This design was run with a modified .lib file in place of the original IHP SG13G2 PDK's. Gate delays, capacitances and power were changed (see the excerpt below), so these are not the results of the original IHP SG13G2. The PDK's .lef, .gds and wire RC files are unchanged.

===== config.mk =====
export PLATFORM = ihp-sg13g2
export DESIGN_NAME = down_counter_timer
export DESIGN_NICKNAME = d
export VERILOG_FILES = /design/src/rtl/down_counter_timer.sv
export SDC_FILE = /design/constraint.sdc
export NUM_CORES = 1
export LEC_CHECK = 0
export ABC_AREA = 1
export BUFFER_PORTS_ARGS = -buffer_cell sg13g2_buf_2
export CORE_MARGIN = 17
export CORE_UTILIZATION = 35
export DETAILED_ROUTE_END_ITERATION = 8
export GPL_ROUTABILITY_DRIVEN = 0
export LIB_FILES = /design/modified/sg13g2_stdcell_typ_1p20V_25C.lib
export PLACE_DENSITY_LB_ADDON = 0.25
export SYNTH_ARGS = -nofsm -noshare
export SYNTH_HDL_FRONTEND = slang
export SYNTH_SLANG_ARGS = --single-unit

===== constraint.sdc =====
create_clock -name clk -period 1.5 [get_ports clk]
set_clock_uncertainty 0.15 [all_clocks]
set_input_delay 0.3 -clock clk [delete_from_list [all_inputs] [get_ports clk]]
set_output_delay 0.3 -clock clk [all_outputs]
set_load 0.02 [all_outputs]

===== src/rtl/down_counter_timer.sv =====
// down_counter_timer: loadable, prescaled down counter with pause, abort, auto-reload
// and a held completion flag.
module down_counter_timer #(
  parameter int WIDTH    = 4,
  parameter int PRESCALE = 1
) (
  input  logic             clk,
  input  logic             rst,
  input  logic             load_valid,
  input  logic [WIDTH-1:0] load_value,
  output logic             load_ready,
  input  logic             start,
  input  logic             pause,
  input  logic             abort,
  input  logic             auto_reload,
  output logic [WIDTH-1:0] count,
  output logic             busy,
  output logic             tc,
  output logic             done_valid,
  input  logic             done_ack
);
  localparam int PW = PRESCALE > 1 ? $clog2(PRESCALE) : 1;
  localparam logic [PW-1:0] PRE_MAX = PW'(PRESCALE - 1);
  typedef enum logic [2:0] {IDLE, LOADED, RUN, PAUSED, DONE} state_t;
  state_t state_q, state_d;
  logic [WIDTH-1:0] count_q, count_d, reload_q, reload_d;
  logic [PW-1:0] pre_q, pre_d;
  logic tc_q, tc_d, done_q, done_d;
  logic tick, last;
  assign tick = pre_q == PRE_MAX;
  assign last = count_q <= WIDTH'(1);
  // Leaving PAUSED with pause low behaves like a RUN cycle, so the held prescaler
  // advances on that same edge.
  always_comb begin
    state_d  = state_q;
    count_d  = count_q;
    reload_d = reload_q;
    pre_d    = pre_q;
    tc_d     = 1'b0;
    done_d   = done_q;
    case (state_q)
      IDLE, LOADED:
        if (load_valid) begin
          count_d  = load_value;
          reload_d = load_value;
          state_d  = LOADED;
        end else if (state_q == LOADED && start) begin
          state_d = RUN;
          pre_d   = '0;
        end
      RUN, PAUSED:
        if (abort) begin
          count_d = '0;
          state_d = IDLE;
        end else if (pause) begin
          state_d = PAUSED;
        end else begin
          state_d = RUN;
          pre_d   = tick ? '0 : pre_q + PW'(1);
          if (tick && !last) count_d = count_q - WIDTH'(1);
          if (tick && last) begin
            tc_d    = 1'b1;
            count_d = auto_reload ? reload_q : '0;
            state_d = auto_reload ? RUN : DONE;
            done_d  = !auto_reload;
          end
        end
      DONE:
        if (done_ack) begin
          state_d = IDLE;
          done_d  = 1'b0;
        end
      default: state_d = IDLE;
    endcase
  end
  always_ff @(posedge clk or negedge rst) begin
    if (!rst) begin
      state_q  <= IDLE;
      count_q  <= '0;
      reload_q <= '0;
      pre_q    <= '0;
      tc_q     <= 1'b0;
      done_q   <= 1'b0;
    end else begin
      state_q  <= state_d;
      count_q  <= count_d;
      reload_q <= reload_d;
      pre_q    <= pre_d;
      tc_q     <= tc_d;
      done_q   <= done_d;
    end
  end
  assign count      = count_q;
  assign busy       = state_q == RUN || state_q == PAUSED;
  assign load_ready = state_q == IDLE || state_q == LOADED;
  assign tc         = tc_q;
  assign done_valid = done_q;
endmodule


===== ihp-sg13g2_excerpts/config.mk =====
# From ihp-sg13g2/config.mk (excerpt)
# The design's config.mk overrides what is set with ?=.
export DONT_USE_CELLS += \
sg13g2_lgcp_1 \
sg13g2_sighold \
sg13g2_slgcp_1 \
sg13g2_dfrbp_2
export CORE_MARGIN ?= 17.5
export PLACE_DENSITY ?= 0.65
export MIN_ROUTING_LAYER    ?= Metal2
export MAX_ROUTING_LAYER    ?= Metal5

===== ihp-sg13g2_excerpts/tech.lef =====
# From ihp-sg13g2/lef/sg13g2_tech.lef (excerpt)
LAYER Metal1
  TYPE ROUTING ;
  DIRECTION HORIZONTAL ;
  PITCH 0.42 ;
  WIDTH 0.16 ;
END Metal1
LAYER Metal2
  TYPE ROUTING ;
  DIRECTION VERTICAL ;
  PITCH 0.48 ;
  WIDTH 0.20 ;
END Metal2
LAYER Metal3
  TYPE ROUTING ;
  DIRECTION HORIZONTAL ;
  PITCH 0.42 ;
  WIDTH 0.20 ;
END Metal3
LAYER Metal4
  TYPE ROUTING ;
  DIRECTION VERTICAL ;
  PITCH 0.48 ;
  WIDTH 0.20 ;
END Metal4
LAYER Metal5
  TYPE ROUTING ;
  DIRECTION HORIZONTAL ;
  PITCH 0.42 ;
  WIDTH 0.20 ;
END Metal5
# From ihp-sg13g2/lef/sg13g2_stdcell.lef (excerpt)
SITE CoreSite
  CLASS CORE ;
  SIZE 0.48 BY 3.78 ;
END CoreSite

===== ihp-sg13g2_excerpts/setRC.tcl =====
# From ihp-sg13g2/setRC.tcl (excerpt)
# Resistance in kohm and capacitance in pF, per um of wire. Final timing uses extracted values instead.
set_layer_rc -layer Metal2 -resistance 2.53519E-03 -capacitance 1.69121E-04
set_layer_rc -layer Metal3 -resistance 1.54329E-03 -capacitance 1.82832E-04
set_layer_rc -layer Metal4 -resistance 6.31424E-04 -capacitance 1.66454E-04
set_layer_rc -layer Metal5 -resistance 6.84051E-04 -capacitance 8.57431E-05
set_wire_rc -signal -resistance 2.07259E-03 -capacitance 1.73072E-04
set_wire_rc -clock -resistance 2.48603E-03 -capacitance 1.44812E-04

===== ihp-sg13g2_excerpts/modified/cells.lib =====
/* Modified .lib (not the original IHP SG13G2 values) */
/* An excerpt, not the whole library; the values are the modified ones that the flow read. It holds,
   for a selection of cell families, the type with the most total area after synthesis of the first
   run. It also covers part of the worst setup path after synthesis of the first run. Delay tables
   are given for some arcs of that path, cut to the rows and columns near its slews and loads. The
   other tables are samples, cut to their first index points. Other cells, attributes and tables are
   omitted. */
/* /design/modified/sg13g2_stdcell_typ_1p20V_25C.lib (modified) */
library (sg13g2_stdcell_typ_1p20V_25C) {
  delay_model : table_lookup;
  capacitive_load_unit (1,pf);
  leakage_power_unit : "1pW";
  time_unit : "1ns";
  voltage_unit : "1V";
  nom_voltage : 1.2;
  power_lut_template (POWER_7x7ds1) {
    variable_1 : input_transition_time;
    variable_2 : total_output_net_capacitance;
  }
  lu_table_template (TIMING_DELAY_7x7ds1) {
    variable_1 : input_net_transition;
    variable_2 : total_output_net_capacitance;
  }
  power_lut_template (passive_POWER_7x1ds1) {
    variable_1 : input_transition_time;
  }
  cell (sg13g2_dfrbpq_1) {
    area : 48.9888;
    cell_leakage_power : 735.143;
    pin (Q) {
      direction : "output";
      function : "IQ";
      timing () {
        related_pin : "CLK";
        timing_sense : non_unate;
        timing_type : rising_edge;
        cell_fall (TIMING_DELAY_7x7ds1) {
          index_1 ("0.0186, 0.0966, 0.174");
          index_2 ("0.0234, 0.039");
          values ( \
            "0.23003, 0.268104", \
            "0.271538, 0.309763", \
            "0.299318, 0.337501" \
          );
        }
      }
    }
    pin (CLK) {
      direction : "input";
      capacitance : 0.00340671;
      rise_capacitance : 0.0036523;
      fall_capacitance : 0.00312018;
      internal_power () {
        rise_power (passive_POWER_7x1ds1) {
          index_1 ("0.0186, 0.0966, 0.174");
          values ( \
            "0.0132562, 0.0127926, 0.0128243" \
          );
        }
      }
    }
    pin (D) {
      direction : "input";
      capacitance : 0.00174613;
      rise_capacitance : 0.00173372;
      fall_capacitance : 0.00175856;
    }
    pin (RESET_B) {
      direction : "input";
      capacitance : 0.00625659;
      rise_capacitance : 0.00626881;
      fall_capacitance : 0.00624641;
    }
    ff (IQ,IQN) {
      clear : "RESET_B'";
      clocked_on : "CLK";
      next_state : "D";
    }
  }
  cell (sg13g2_inv_1) {
    area : 5.4432;
    cell_leakage_power : 78.754;
    pin (Y) {
      direction : "output";
      function : "!(A)";
      timing () {
        related_pin : "A";
        timing_sense : negative_unate;
        timing_type : combinational;
        cell_rise (TIMING_DELAY_7x7ds1) {
          index_1 ("0.0186, 0.0966, 0.174");
          index_2 ("0.001, 0.0234");
          values ( \
            "0.0267341, 0.110366", \
            "0.0517834, 0.165593", \
            "0.0642971, 0.209339" \
          );
        }
      }
      internal_power () {
        related_pin : "A";
        rise_power (POWER_7x7ds1) {
          index_1 ("0.0186, 0.0966");
          index_2 ("0.001, 0.0234, 0.039");
          values ( \
            "0.00118433, 0.00152297, 0.00151832", \
            "0.00118398, 0.00133446, 0.00139426" \
          );
        }
      }
    }
    pin (A) {
      direction : "input";
      capacitance : 0.00312552;
      rise_capacitance : 0.00318193;
      fall_capacitance : 0.00306912;
    }
  }
  cell (sg13g2_nand2_1) {
    area : 7.2576;
    cell_leakage_power : 85.3079;
    pin (Y) {
      direction : "output";
      function : "!(A*B)";
      timing () {
        related_pin : "A";
        timing_sense : negative_unate;
        timing_type : combinational;
        cell_rise (TIMING_DELAY_7x7ds1) {
          index_1 ("0.0186, 0.0966, 0.174");
          index_2 ("0.001, 0.0234");
          values ( \
            "0.0238539, 0.0912033", \
            "0.0458909, 0.135989", \
            "0.0568883, 0.171473" \
          );
        }
      }
      internal_power () {
        related_pin : "B";
        rise_power (POWER_7x7ds1) {
          index_1 ("0.0186, 0.0966, 0.174");
          index_2 ("0.001, 0.0234");
          values ( \
            "0.00268541, 0.00288852", \
            "0.0024754, 0.00270112", \
            "0.00263556, 0.00261622" \
          );
        }
      }
    }
    pin (A) {
      direction : "input";
      capacitance : 0.00308795;
      rise_capacitance : 0.00313257;
      fall_capacitance : 0.00304332;
    }
    pin (B) {
      direction : "input";
      capacitance : 0.00318659;
      rise_capacitance : 0.00331275;
      fall_capacitance : 0.00306041;
    }
  }
  cell (sg13g2_nand2_2) {
    area : 10.8864;
    pin (Y) {
      direction : "output";
      function : "!(A*B)";
      timing () {
        related_pin : "B";
        timing_sense : negative_unate;
        timing_type : combinational;
        cell_fall (TIMING_DELAY_7x7ds1) {
          index_1 ("0.0186, 0.0966, 0.174, 0.3294");
          index_2 ("0.001, 0.0468");
          values ( \
            "0.0352168, 0.139844", \
            "0.0602233, 0.178661", \
            "0.0742626, 0.211788", \
            "0.0918096, 0.266176" \
          );
        }
      }
    }
    pin (A) {
      direction : "input";
      capacitance : 0.00598303;
      rise_capacitance : 0.00608212;
      fall_capacitance : 0.00588396;
    }
    pin (B) {
      direction : "input";
      capacitance : 0.00611305;
      rise_capacitance : 0.00636897;
      fall_capacitance : 0.00585713;
    }
  }
  cell (sg13g2_nand2b_1) {
    area : 9.072;
    pin (Y) {
      direction : "output";
      function : "!(!A_N*B)";
      timing () {
        related_pin : "A_N";
        timing_sense : positive_unate;
        timing_type : combinational;
        cell_fall (TIMING_DELAY_7x7ds1) {
          index_1 ("0.0186, 0.0966");
          index_2 ("0.001, 0.0234");
          values ( \
            "0.0657828, 0.16662", \
            "0.099601, 0.201061" \
          );
        }
      }
    }
    pin (A_N) {
      direction : "input";
      capacitance : 0.00239913;
      rise_capacitance : 0.00243115;
      fall_capacitance : 0.00236712;
    }
    pin (B) {
      direction : "input";
      capacitance : 0.00323715;
      rise_capacitance : 0.00336377;
      fall_capacitance : 0.00311053;
    }
  }
  cell (sg13g2_nand3b_1) {
    area : 12.7008;
    pin (Y) {
      direction : "output";
      function : "!(!A_N*B*C)";
      timing () {
        related_pin : "B";
        timing_sense : negative_unate;
        timing_type : combinational;
        cell_fall (TIMING_DELAY_7x7ds1) {
          index_1 ("0.0186, 0.0966");
          index_2 ("0.001, 0.0234, 0.039");
          values ( \
            "0.0590431, 0.202041, 0.300032", \
            "0.0850793, 0.237236, 0.335713" \
          );
        }
      }
    }
    pin (A_N) {
      direction : "input";
      capacitance : 0.00237814;
      rise_capacitance : 0.0024102;
      fall_capacitance : 0.00234607;
    }
    pin (B) {
      direction : "input";
      capacitance : 0.00318121;
      rise_capacitance : 0.00329431;
      fall_capacitance : 0.0030681;
    }
    pin (C) {
      direction : "input";
      capacitance : 0.00319913;
      rise_capacitance : 0.00332893;
      fall_capacitance : 0.00306933;
    }
  }
  cell (sg13g2_nor2_1) {
    area : 7.2576;
    cell_leakage_power : 132.678;
    pin (Y) {
      direction : "output";
      function : "!(A+B)";
      timing () {
        related_pin : "A";
        timing_sense : negative_unate;
        timing_type : combinational;
        cell_rise (TIMING_DELAY_7x7ds1) {
          index_1 ("0.0186, 0.0966");
          index_2 ("0.001, 0.0234");
          values ( \
            "0.0453037, 0.18675", \
            "0.0708594, 0.220363" \
          );
        }
      }
    }
    pin (A) {
      direction : "input";
      capacitance : 0.00349678;
      rise_capacitance : 0.00346401;
      fall_capacitance : 0.00352956;
    }
    pin (B) {
      direction : "input";
      capacitance : 0.00335692;
      rise_capacitance : 0.00344169;
      fall_capacitance : 0.00327214;
    }
  }
  cell (sg13g2_o21ai_1) {
    area : 9.072;
    cell_leakage_power : 125.374;
    pin (Y) {
      direction : "output";
      function : "!((A1+A2)*B1)";
      timing () {
        related_pin : "A1";
        timing_sense : negative_unate;
        timing_type : combinational;
        cell_rise (TIMING_DELAY_7x7ds1) {
          index_1 ("0.0186, 0.0966, 0.174");
          index_2 ("0.001, 0.0234, 0.039");
          values ( \
            "0.0581521, 0.194555, 0.287956", \
            "0.082953, 0.222748, 0.316395", \
            "0.0990791, 0.246876, 0.340865" \
          );
        }
      }
    }
    pin (A1) {
      direction : "input";
      capacitance : 0.00374242;
      rise_capacitance : 0.00384524;
      fall_capacitance : 0.0036396;
    }
    pin (A2) {
      direction : "input";
      capacitance : 0.00370807;
      rise_capacitance : 0.00391557;
      fall_capacitance : 0.00350056;
    }
    pin (B1) {
      direction : "input";
      capacitance : 0.00356269;
      rise_capacitance : 0.00366258;
      fall_capacitance : 0.0034628;
    }
  }
  cell (sg13g2_xnor2_1) {
    area : 14.5152;
    cell_leakage_power : 268.778;
    pin (Y) {
      direction : "output";
      function : "!(A^B)";
      timing () {
        related_pin : "A";
        timing_sense : non_unate;
        timing_type : combinational;
        cell_rise (TIMING_DELAY_7x7ds1) {
          index_1 ("0.0186, 0.0966, 0.174");
          index_2 ("0.001, 0.0234");
          values ( \
            "0.0614676, 0.210649", \
            "0.0925897, 0.246999", \
            "0.111923, 0.278395" \
          );
        }
      }
    }
    pin (A) {
      direction : "input";
      capacitance : 0.00607153;
      rise_capacitance : 0.00610738;
      fall_capacitance : 0.00603569;
    }
    pin (B) {
      direction : "input";
      capacitance : 0.00549537;
      rise_capacitance : 0.00551838;
      fall_capacitance : 0.00547237;
    }
  }
}

# results with the modified .lib
=== The excerpt's cells in the synthesized netlist of the first run ===
{| class="wikitable"
|+ Cells by type
! cell !! count !! area of all instances (sq um)
|-
| dfrbpq_1 || 13 || 636.9
|-
| nand2_1 || 36 || 261.3
|-
| inv_1 || 16 || 87.1
|-
| nor2_1 || 11 || 79.8
|-
| o21ai_1 || 8 || 72.6
|-
| nand2b_1 || 4 || 36.3
|-
| nand2_2 || 2 || 21.8
|-
| xnor2_1 || 1 || 14.5
|-
| nand3b_1 || 1 || 12.7
|-
| other types (7) || 12 || 132.5
|-
| total || 104 || 1355.4
|}

=== Cell delays on the worst setup path before layout of the first run ===
No wires, ideal clock.

* Path kind: reg-to-reg
* Clock arrival at the launching flip-flop: 0.0000 ns

{| class="wikitable"
|+ Arcs
! cell !! pins !! edges !! slew at the input (ns) !! load (pF) !! cell delay (ns) !! arrival at the output (ns)
|-
| dfrbpq_1 || CLK->Q || rise->fall || 0.0000 || 0.0353 || 0.2492 || 0.2492
|-
| inv_1 || A->Y || fall->rise || 0.1255 || 0.0231 || 0.1803 || 0.4295
|-
| nand2_2 || B->Y || rise->fall || 0.1508 || 0.0122 || 0.1024 || 0.5319
|-
| inv_1 || A->Y || fall->rise || 0.0669 || 0.0064 || 0.0670 || 0.5989
|-
| nand3b_1 || B->Y || rise->fall || 0.0562 || 0.0054 || 0.1006 || 0.6995
|-
| nand2b_1 || A_N->Y || fall->fall || 0.0788 || 0.0061 || 0.1149 || 0.8144
|-
| nand2_1 || A->Y || fall->rise || 0.0774 || 0.0017 || 0.0432 || 0.8576
|}

* Arrival: 0.8576 ns
* Data required time: 1.2184 ns
* Slack: 0.3608 ns

# results with the modified .lib
==> results of run 1 <==
flip-flops by register name (all words and copies together) (netlist names):
name and count:
count 4, done_valid 1, reload_q 4, state_q 3, tc 1
cells by family (layout without fill, tap and decap cells):
kind of cell | after synthesis | in the layout
AO/OA/AOI/OAI | 8 | 8
XOR/XNOR | 1 | 1
buffers and inverters | 17 | 42
AND/OR/NAND/NOR | 65 | 65
flip-flops | 13 | 13
per-stage QoR:
stage,cells,worst slack (ns),power (mW),hold WS [ns],utilization (%)
after CTS,129,0.0127,1.49,0.0604,45.3
after global placement,125,0.189,1.35,0.155,44.1
after detailed placement,125,0.171,1.35,0.155,44.1
after floorplan,104,0.361,1.19,0.141,-
after global routing,129,0.00207,1.58,0.0633,45.3
final,129,0.0810,1.48,0.0705,45.3
power by group:
group,internal (mW),switching (mW)
combinational,0.213,0.288
clock,0.0618,0.0819
sequential,0.761,0.0766
total,1.04,0.446
timing repair:
item                                    4_1_cts  5_1_grt
endpoints found under the setup margin        1        1
gates resized for setup                       1        1
setup buffers                                 0        0
pin swaps                                     0        0
cells in the final DEF (no fill, tap or decap), drive strengths merged:
master,instances
xnor2,1
nand2,38
nand4,4
buf,25
nor2,12
nand2b,5
inv,17
nand3,3
nand3b,1
o21ai,8
nor3,2
dfrbpq,13
worst min path at each step:
stage,startpoint,slack [ns],to
final,load_value[0],0.07,reload_q[0]
after floorplan,reload_q[0],0.14,reload_q[0]
after global routing,load_value[3],0.06,reload_q[3]
after global placement,reload_q[0],0.16,reload_q[0]
after detailed placement,reload_q[1],0.16,reload_q[1]
after CTS,load_value[0],0.06,reload_q[0]
cells in the mapped netlist (all sizes together):
library cell | instances | area, µm²
o21ai | 8 | 72.6
nor2 | 12 | 90.7
nand2 | 38 | 283
nand3 | 3 | 27.2
nor3 | 2 | 25.4
dfrbpq | 13 | 637
nand4 | 4 | 43.5
nand2b | 5 | 50.8
nand3b | 1 | 12.7
inv | 17 | 98.0
xnor2 | 1 | 14.5
area by class of cell:
type | instances | area share (%)
Clock buffer | 4 | 2.28
Inverter | 17 | 6.16
Timing Repair Buffer | 21 | 12.2
Sequential cell | 13 | 40.1
Multi-Input combinational cell | 74 | 39.2
metal layers:
layer   GRT usage, %  share of wire (%)
Metal2          9.25                 53
Metal3          6.41                 45
Metal4             0                1.9
Metal5             0                  0
worst register-to-register path: stages (launching register included):
cell and delay [ns]:
dfrbpq_1 0.29, inv_1 0.19, nand2_2 0.13, inv_1 0.08, nand3b_1 0.12, nand2b_1 0.13
nand2_1 0.05
==> flow_metrics.py, run 1 <==
metrics = {
    "run_status": {
        "status": "finished, final reports clean",
    },
    "synthesis": {
        "synth_comb_area_leader": "simple AND/OR/NAND/NOR gates",
        "muxShareOfSynthArea_pct": 0,
        "seq_area_frac_synth_pct": 47.0,
        "ys_types": 16,
        "synth-simple-area-share_pct": 39.4,
        "yosysWarnings": 1,
        "synth_area_um2": 1360,
        "avgSynthCellArea_um2": 13.0,
        "syn_nets": 116,
        "synth_xor_area_share_pct": 1.07,
        "synth-compound-area-share_pct": 5.35,
        "ys_ff_latch": 13,
        "syn_inst": 104,
    },
    "setup_path": {
        "worst-path-stages": 3,
        "critPathKind": "register to primary output",
        "r2r_slack_ns": 0.24,
        "cp-endpoint": "busy",
        "cp_top_family": "flip-flops",
        "end_kind": "primary output",
        "r2r_cells": 6,
        "start_kind": "register",
        "worstPathArrival_ns": 0.97,
        "crit_chain": "inv_4 -> nor2_2 -> buf_2",
        "r2r-start": "count[1]",
        "crit_path_max_incr_delay_ns": 0.29,
        "slowest_stage": "dfrbpq_2",
        "critical_path_buf_inv_count": 2,
        "worstReg2RegEnd": "state_q[2]",
        "startpoint": "state_q[1]",
        "crit_fanout": 5,
        "required_ns": 1.05,
    },
    "clocking": {
        "clock-root-buffer": "buf_2",
        "cts.sinks": 13,
        "hold_buffers": 0,
        "tritoncts": "built",
        "insertion_delay_ns": 0.29,
        "clk_pin_slew_ns": 0.13,
        "h-tree-depth": 1,
        "numCtsBuffers": 3,
        "cts_max_path_buffers": 2,
    },
    "floorplanning": {
        "dieWidth_um": 96.2,
        "die_y_um": 96.2,
        "initial_utilization_pct": 38.6,
        "dieArea_um2": 9260,
        "io_pins": 20,
        "tap_cells": 0,
        "num_rows": 15,
        "core_um2": 3510,
    },
    "sta": {
        "max-slew-margin-rel_pct": 89.2,
        "worstMarginPinSlew_ns": 0.270,
        "fin_crit_sh_pct": 94.6,
        "period_minus_slack_ns": 1.42,
        "slew_viol_final": 0,
        "drv_fanout": 0,
        "hold_violations": 0,
        "final-setup-viol-count": 0,
        "fmax_mhz": 705,
        "fin_setup_tns_ns": 0,
        "grt_setup_unrepaired": "false",
    },
    "finish": {
        "drive_above_1_share_pct": 24.8,
        "finish.instance_area_um2": 1590,
        "multiInputGateArea_um2": 624,
        "seq_area_um2": 639,
        "nets": 142,
        "diodes": 0,
        "nFillCells": 244,
        "syn_to_final_growth_pct": 17.4,
    },
    "detailed_routing": {
        "viasPerCell": 5.42,
        "metal4_wirelength_um": 45,
        "wl_per_cell_um": 18.6,
        "ant_nets": 0,
        "vias": 699,
        "drt_iter0_markers": 43,
        "drt-pass1-iter-count": 4,
        "drc_errors": 0,
        "dr_wl_metal3_mm": 1.09,
        "wl_mm": 2.39,
        "wl_metal2_mm": 1.26,
    },
    "grt": {
        "grt_max_degree": 9,
        "grt_pass1_vias": 726,
        "grt_overflow_total": 0,
        "grt_usage_pct": 3.83,
        "antenna_found_initial": 0,
        "grt_pass1_wl_mm": 3.98,
    },
    "power": {
        "ir_worst_vdd_mv": 7.12,
        "p_leak_nw": 132,
        "powerDensity_nw_per_um2": 931,
    },
    "job": {
        "drv_cap": 0,
    },
    "place": {
        "io_buffer_count": 19,
        "dpl.hpwl_mm": 1.92,
        "placed_area_um2": 1550,
    },
    "worst_hold_path": {
        "worstHoldPathCells": 3,
        "min_path_type": "primary input to register",
    },
}
(Power assumes the default switching activity.)
==> run 2: changes to the inputs <==
==> constraint.sdc (replaced) <==
create_clock -name clk -period 1.1 [get_ports clk]
set_clock_uncertainty 0.15 [all_clocks]
set_input_delay 0.22 -clock clk [delete_from_list [all_inputs] [get_ports clk]]
set_output_delay 0.22 -clock clk [all_outputs]
set_load 0.02 [all_outputs]
# results with the modified .lib
==> run 2 against run 1 <==
The flow now finishes with violations (negative setup slack). Total power increased by 59%. Die area did not move. Critical path depth is the same. Non-clock buffer count increased by 22. First-iteration DRC count did not move. Global-route usage increased by 0.75 points. Routed wire length is 21% higher. Register-to-register slack worse by 0.40 ns. Sequential power grew 41%. Via count up 11%. Combinational power is 96% higher.
==> flow_metrics.py, run 2 (synthesized netlist as in run 1, its figures left out) <==
metrics = {
    "floorplanning": {
        "dieArea_um2": 9260,
        "io_pins": 20,
        "core_um2": 3510,
        "initial_utilization_pct": 38.6,
        "num_rows": 15,
        "die_y_um": 96.2,
        "tap_cells": 0,
        "dieWidth_um": 96.2,
    },
    "setup_path": {
        "worstReg2RegEnd": "count[0]",
        "crit_path_max_incr_delay_ns": 0.26,
        "startpoint": "state_q[2]",
        "slowest_stage": "dfrbpq_2",
        "r2r_slack_ns": -0.16,
        "worstPathArrival_ns": 0.94,
        "crit_chain": "buf_1 -> nor2_2 -> buf_8",
        "required_ns": 0.73,
        "critPathKind": "register to primary output",
        "r2r-start": "state_q[2]",
        "r2r_cells": 8,
        "end_kind": "primary output",
        "start_kind": "register",
        "crit_fanout": 3,
    },
    "worst_hold_path": {
        "min_from": "done_ack",
        "min_to": "state_q[2]",
        "min_path_type": "primary input to register",
        "worstHoldPathCells": 3,
    },
    "clocking": {
        "cts_max_path_buffers": 2,
        "numCtsBuffers": 3,
        "h-tree-depth": 1,
        "clk_pin_slew_ns": 0.12,
        "cts.sinks": 13,
        "tritoncts": "built",
        "clock-root-buffer": "buf_2",
        "insertion_delay_ns": 0.30,
    },
    "finish": {
        "final_common_cell": "nand2_1",
        "stdcell_count": 151,
        "final_cell_mix": "nand2_1 (35), buf_2 (20), inv_1 (15), buf_1 (14), nor2_1 (9)",
        "syn_to_final_growth_pct": 43.4,
        "nets": 164,
        "final_util_pct": 55.3,
        "diodes": 0,
        "drive_above_1_share_pct": 31.1,
    },
    "place": {
        "dpl.hpwl_mm": 2.05,
        "io_buffer_count": 19,
        "pre_cts_ws_ns": -0.0790,
        "dp.cells": 132,
    },
    "sta": {
        "worstMarginPinSlew_ns": 0.191,
        "slew_viol_final": 0,
        "fin_crit_sh_pct": 119,
        "max-slew-margin-rel_pct": 92.4,
        "period_minus_slack_ns": 1.31,
        "fin_ws_ns": -0.208,
        "grt_setup_unrepaired": "true",
        "drv_fanout": 0,
        "fmax_mhz": 764,
        "hold_violations": 0,
        "final-setup-viol-count": 18,
    },
    "detailed_routing": {
        "drc_errors": 0,
        "wl_metal2_mm": 1.67,
        "viasPerCell": 5.16,
        "ant_nets": 0,
        "wl_mm": 2.89,
        "dr_wl_metal3_mm": 1.14,
        "drt_iter0_markers": 43,
        "wl_per_cell_um": 19.1,
        "vias": 779,
        "metal4_wirelength_um": 76,
        "drt-pass1-iter-count": 4,
    },
    "grt": {
        "grt_usage_pct": 4.58,
        "grtUsagemetal4_pct": 0,
        "top_usage_layer": "Metal2",
        "grtUsagemetal3_pct": 6.49,
        "grt_max_degree": 9,
        "grt_pass1_vias": 776,
        "grt_pass1_wl_mm": 4.62,
        "grt_use_metal2_pct": 12.7,
        "antenna_found_initial": 0,
        "grt_overflow_total": 0,
    },
    "power": {
        "p_leak_nw": 123,
        "ir_worst_vdd_mv": 6.87,
        "powerDensity_nw_per_um2": 1210,
    },
    "run_status": {
        "violations": "negative setup slack",
        "status": "finished, violations left",
    },
    "job": {
        "drv_cap": 0,
    },
}
run 2: cell count changes in the layout (fill, tap and decap cells not counted), moves of 3 or more:
cell	before	now
buf_1	1	14
dfrbpq_2	1	7
dlygate4sd3_1	0	4
dfrbpq_1	12	6
buf_8	0	8
buf_2	23	20
run 2: metal layers:
layer	vias to the layer above	part of all wire, %
Metal1	430	-
Metal2	334	58
Metal3	15	39
Metal4	0	2.6
Metal5	-	0
run 2: worst max-delay path by stage:
stage,slack (ns),cells after the start,endpoint
CTS,-0.23,3,busy
global route,-0.29,8,count[0]
floorplan,-0.007,5,state_q[0]
finish,-0.21,3,busy
global placement,-0.06,8,count[1]
detailed placement,-0.08,6,done_valid
run 2: what timing repair did:
item                                    4_1_cts  5_1_grt
endpoints found under the setup margin       16       21
pin swaps                                     7        1
endpoints found under the hold margin         4        0
resized for setup                            11        6
setup buffers                                 7        4
hold buffers                                  4        0
run 2: final cells by class:
cell class / count / area [µm²]
Timing Repair Buffer: 43 / 515
Multi-Input combinational cell: 74 / 639
Sequential cell: 13 / 650
Inverter: 17 / 103
Fill cell: 217 / 1570
Clock buffer: 4 / 36.3
run 2: metrics by stage:
stage,cell area (µm²),hold WS [ns],setup TNS (ns),total power [mW]
floorplan,1370,0.141,-0.0303,1.63
global placement,1650,0.155,-0.262,1.90
detailed placement,1650,0.164,-0.410,1.91
CTS,1880,0.0331,-2.24,2.28
global route,1940,0.0204,-3.84,2.49
finish,1940,0.0481,-2.43,2.36
run 2: worst max-delay path: cells and delay by family (launching register included):
family                 cells  cell delay [ns]
flip-flops                 1             0.26
buffers and inverters      2             0.28
AND/OR/NAND/NOR            1             0.11
run 2: power by group:
| part | switching [mW] | total (mW) | internal, mW |
|---|---|---|---|
| registers | 0.125 | 1.18 | 1.06 |
| clock network | 0.112 | 0.197 | 0.0843 |
| logic | 0.452 | 0.978 | 0.526 |
| total | 0.689 | 2.36 | 1.67 |
==> run 3: changes to the inputs <==
--- a/config.mk
+++ b/config.mk
@@ -7,12 +7,13 @@
 export LEC_CHECK = 0
 export ABC_AREA = 1
 export BUFFER_PORTS_ARGS = -buffer_cell sg13g2_buf_2
-export CORE_MARGIN = 17
-export CORE_UTILIZATION = 35
+export CORE_AREA = 17 17 80 83
 export DETAILED_ROUTE_END_ITERATION = 8
+export DIE_AREA = 0 0 97 100
 export GPL_ROUTABILITY_DRIVEN = 0
 export LIB_FILES = /design/modified/sg13g2_stdcell_typ_1p20V_25C.lib
 export PLACE_DENSITY_LB_ADDON = 0.25
+export SKIP_LAST_GASP = 1
 export SYNTH_ARGS = -nofsm -noshare
 export SYNTH_HDL_FRONTEND = slang
 export SYNTH_SLANG_ARGS = --single-unit
# results with the modified .lib
==> run 3 against run 2 <==
The run still ends with negative setup slack unresolved. Critical path depth unchanged. Sequential power about the same. Sequential cell count stayed put. Via count down 1.9%. Clock-buffer cell count unchanged. Total power up 2.0%. Clock power about the same. Design area is 0.37% lower. Critical endpoint unchanged. Sequential share of layout area down 0.062 points. Register-to-register slack worse by 0.03 ns. Setup slack worse by 0.063 ns.
==> flow_metrics.py, run 3 (synthesized netlist as in run 1, its figures left out) <==
metrics = {
    "run_status": {
        "status": "finished, violations left",
        "violations": "negative setup slack",
    },
    "floorplanning": {
        "dieWidth_um": 97,
        "dieArea_um2": 9700,
        "io_pins": 20,
        "initial_utilization_pct": 35.9,
        "tap_cells": 0,
        "die_y_um": 100,
        "core_um2": 3770,
        "num_rows": 16,
    },
    "finish": {
        "syn_to_final_growth_pct": 42.8,
        "final_cell_mix": "nand2_1 (29), buf_2 (20), inv_1 (12), buf_1 (11), nand2_2 (9)",
        "nets": 160,
        "nFillCells": 239,
        "finish.instance_area_um2": 1940,
        "drive_above_1_share_pct": 38.8,
        "diodes": 0,
        "final_common_cell": "nand2_1",
    },
    "detailed_routing": {
        "dr_wl_metal3_mm": 1.01,
        "drc_errors": 0,
        "metal4_wirelength_um": 59,
        "vias": 764,
        "wl_per_cell_um": 18.2,
        "drt-pass1-iter-count": 4,
        "wl_mm": 2.68,
        "viasPerCell": 5.20,
        "wl_metal2_mm": 1.60,
        "ant_nets": 0,
        "drt_iter0_markers": 43,
    },
    "clocking": {
        "clk_pin_slew_ns": 0.13,
        "insertion_delay_ns": 0.29,
        "cts_max_path_buffers": 2,
        "cts.sinks": 13,
        "clock-root-buffer": "buf_2",
        "numCtsBuffers": 3,
        "tritoncts": "built",
        "h-tree-depth": 1,
    },
    "sta": {
        "slew_viol_final": 0,
        "drv_fanout": 0,
        "grt_setup_unrepaired": "true",
        "hold_violations": 0,
        "max-slew-margin-rel_pct": 92.6,
        "worstMarginPinSlew_ns": 0.185,
        "fin_setup_tns_ns": -1.88,
        "final-setup-viol-count": 15,
        "fmax_mhz": 729,
        "fin_ws_ns": -0.272,
        "fin_crit_sh_pct": 125,
        "period_minus_slack_ns": 1.37,
    },
    "setup_path": {
        "crit_chain": "buf_1 -> nor2_2 -> buf_8",
        "required_ns": 0.73,
        "end_kind": "primary output",
        "crit_fanout": 4,
        "worstPathArrival_ns": 1.00,
        "critPathKind": "register to primary output",
        "slowest_stage": "dfrbpq_2",
        "start_kind": "register",
        "crit_path_max_incr_delay_ns": 0.27,
    },
    "power": {
        "power.total_mw": 2.40,
        "clockPowerShare_pct": 8.2,
        "p_switching_mw": 0.704,
        "powerDensity_nw_per_um2": 1240,
        "ir_worst_vdd_mv": 7.45,
        "seqPwrFrac_pct": 48.4,
        "p_int_mw": 1.70,
        "swShare_pct": 29.3,
        "p_leak_nw": 140,
        "power_frac_comb_pct": 43.4,
    },
    "grt": {
        "antenna_found_initial": 0,
        "grt_pass1_wl_mm": 4.15,
        "grt_overflow_total": 0,
        "grt_usage_pct": 3.90,
        "grt_max_degree": 9,
        "grt_pass1_vias": 725,
    },
    "place": {
        "io_buffer_count": 19,
        "pre_cts_ws_ns": -0.0704,
        "placed_area_um2": 1620,
        "dpl.hpwl_mm": 2.03,
    },
    "worst_hold_path": {
        "min_path_type": "primary input to register",
    },
    "job": {
        "drv_cap": 0,
    },
}
run 3: cell count changes in the layout (fill, tap and decap cells not counted), moves of 2 or more:
cell / before / now
inv_1: 15 / 12
dfrbpq_2: 7 / 5
nand2_1: 35 / 29
buf_1: 14 / 11
nor2_1: 9 / 6
inv_2: 0 / 4
nand2_2: 3 / 9
dfrbpq_1: 6 / 8
nor2_2: 3 / 6
run 3: routing by layer:
metal | up-vias | GRT usage, % | part of all wire (%)
Metal1 | 419 | - | -
Metal2 | 330 | 11.6 | 60
Metal3 | 15 | 5.05 | 38
Metal4 | 0 | 0 | 2.2
Metal5 | - | 0 | 0
run 3: worst max-delay path: cells and delay by family, from the launching register on:
| family | cells | cell delay (ns) |
|---|---|---|
| buf+inv | 2 | 0.30 |
| flops | 1 | 0.27 |
| simple gates | 1 | 0.14 |
run 3: worst paths after layout:
kind,depth (start not counted),endpoint,slack [ns],start
hold reg to reg,2,reload_q[1],0.19,reload_q[1]
setup reg to reg,8,count[1],-0.19,state_q[2]
max in group asynchronous,2,reload_q[3],0.48,rst
hold / removal,3,reload_q[0],0.008,load_value[0]
min in group asynchronous,1,reload_q[0],0.12,rst
setup / recovery,3,busy,-0.27,state_q[2]
run 3: layout make-up:
type | instances | area [µm²] | share of cell area, %
Timing Repair Buffer | 39 | 477 | 24.6
Sequential cell | 13 | 646 | 33.4
Multi-Input combinational cell | 74 | 671 | 34.7
Inverter | 17 | 105 | 5.44
Clock buffer | 4 | 36.3 | 1.87
run 3: power groups by stage:
stage               sequential [mW]  clock [mW]  combinational [mW]
CTS                            1.15       0.203               0.883
finish                         1.16       0.198                1.04
detailed placement             1.16           0               0.732
floorplan                      1.20           0               0.430
global route                   1.18       0.219                1.13
global placement               1.16           0               0.727
run 3: timing repair:
action | in CTS | in global routing
pin swaps | 5 | 5
endpoints found under the setup margin | 14 | 20
gates resized for setup | 14 | 14
setup buffers | 5 | 5
hold endpoints to repair | 1 | 2
hold buffers | 1 | 2
run 3: through the flow:
step                      instances  hold WS (ns)  utilization [%]
after floorplan                 104         0.141                -
after global placement          131         0.155             43.0
after detailed placement        131         0.158             43.0
after CTS                       141      0.000443             47.4
after global routing            147       0.00392             51.3
final                           147       0.00781             51.3
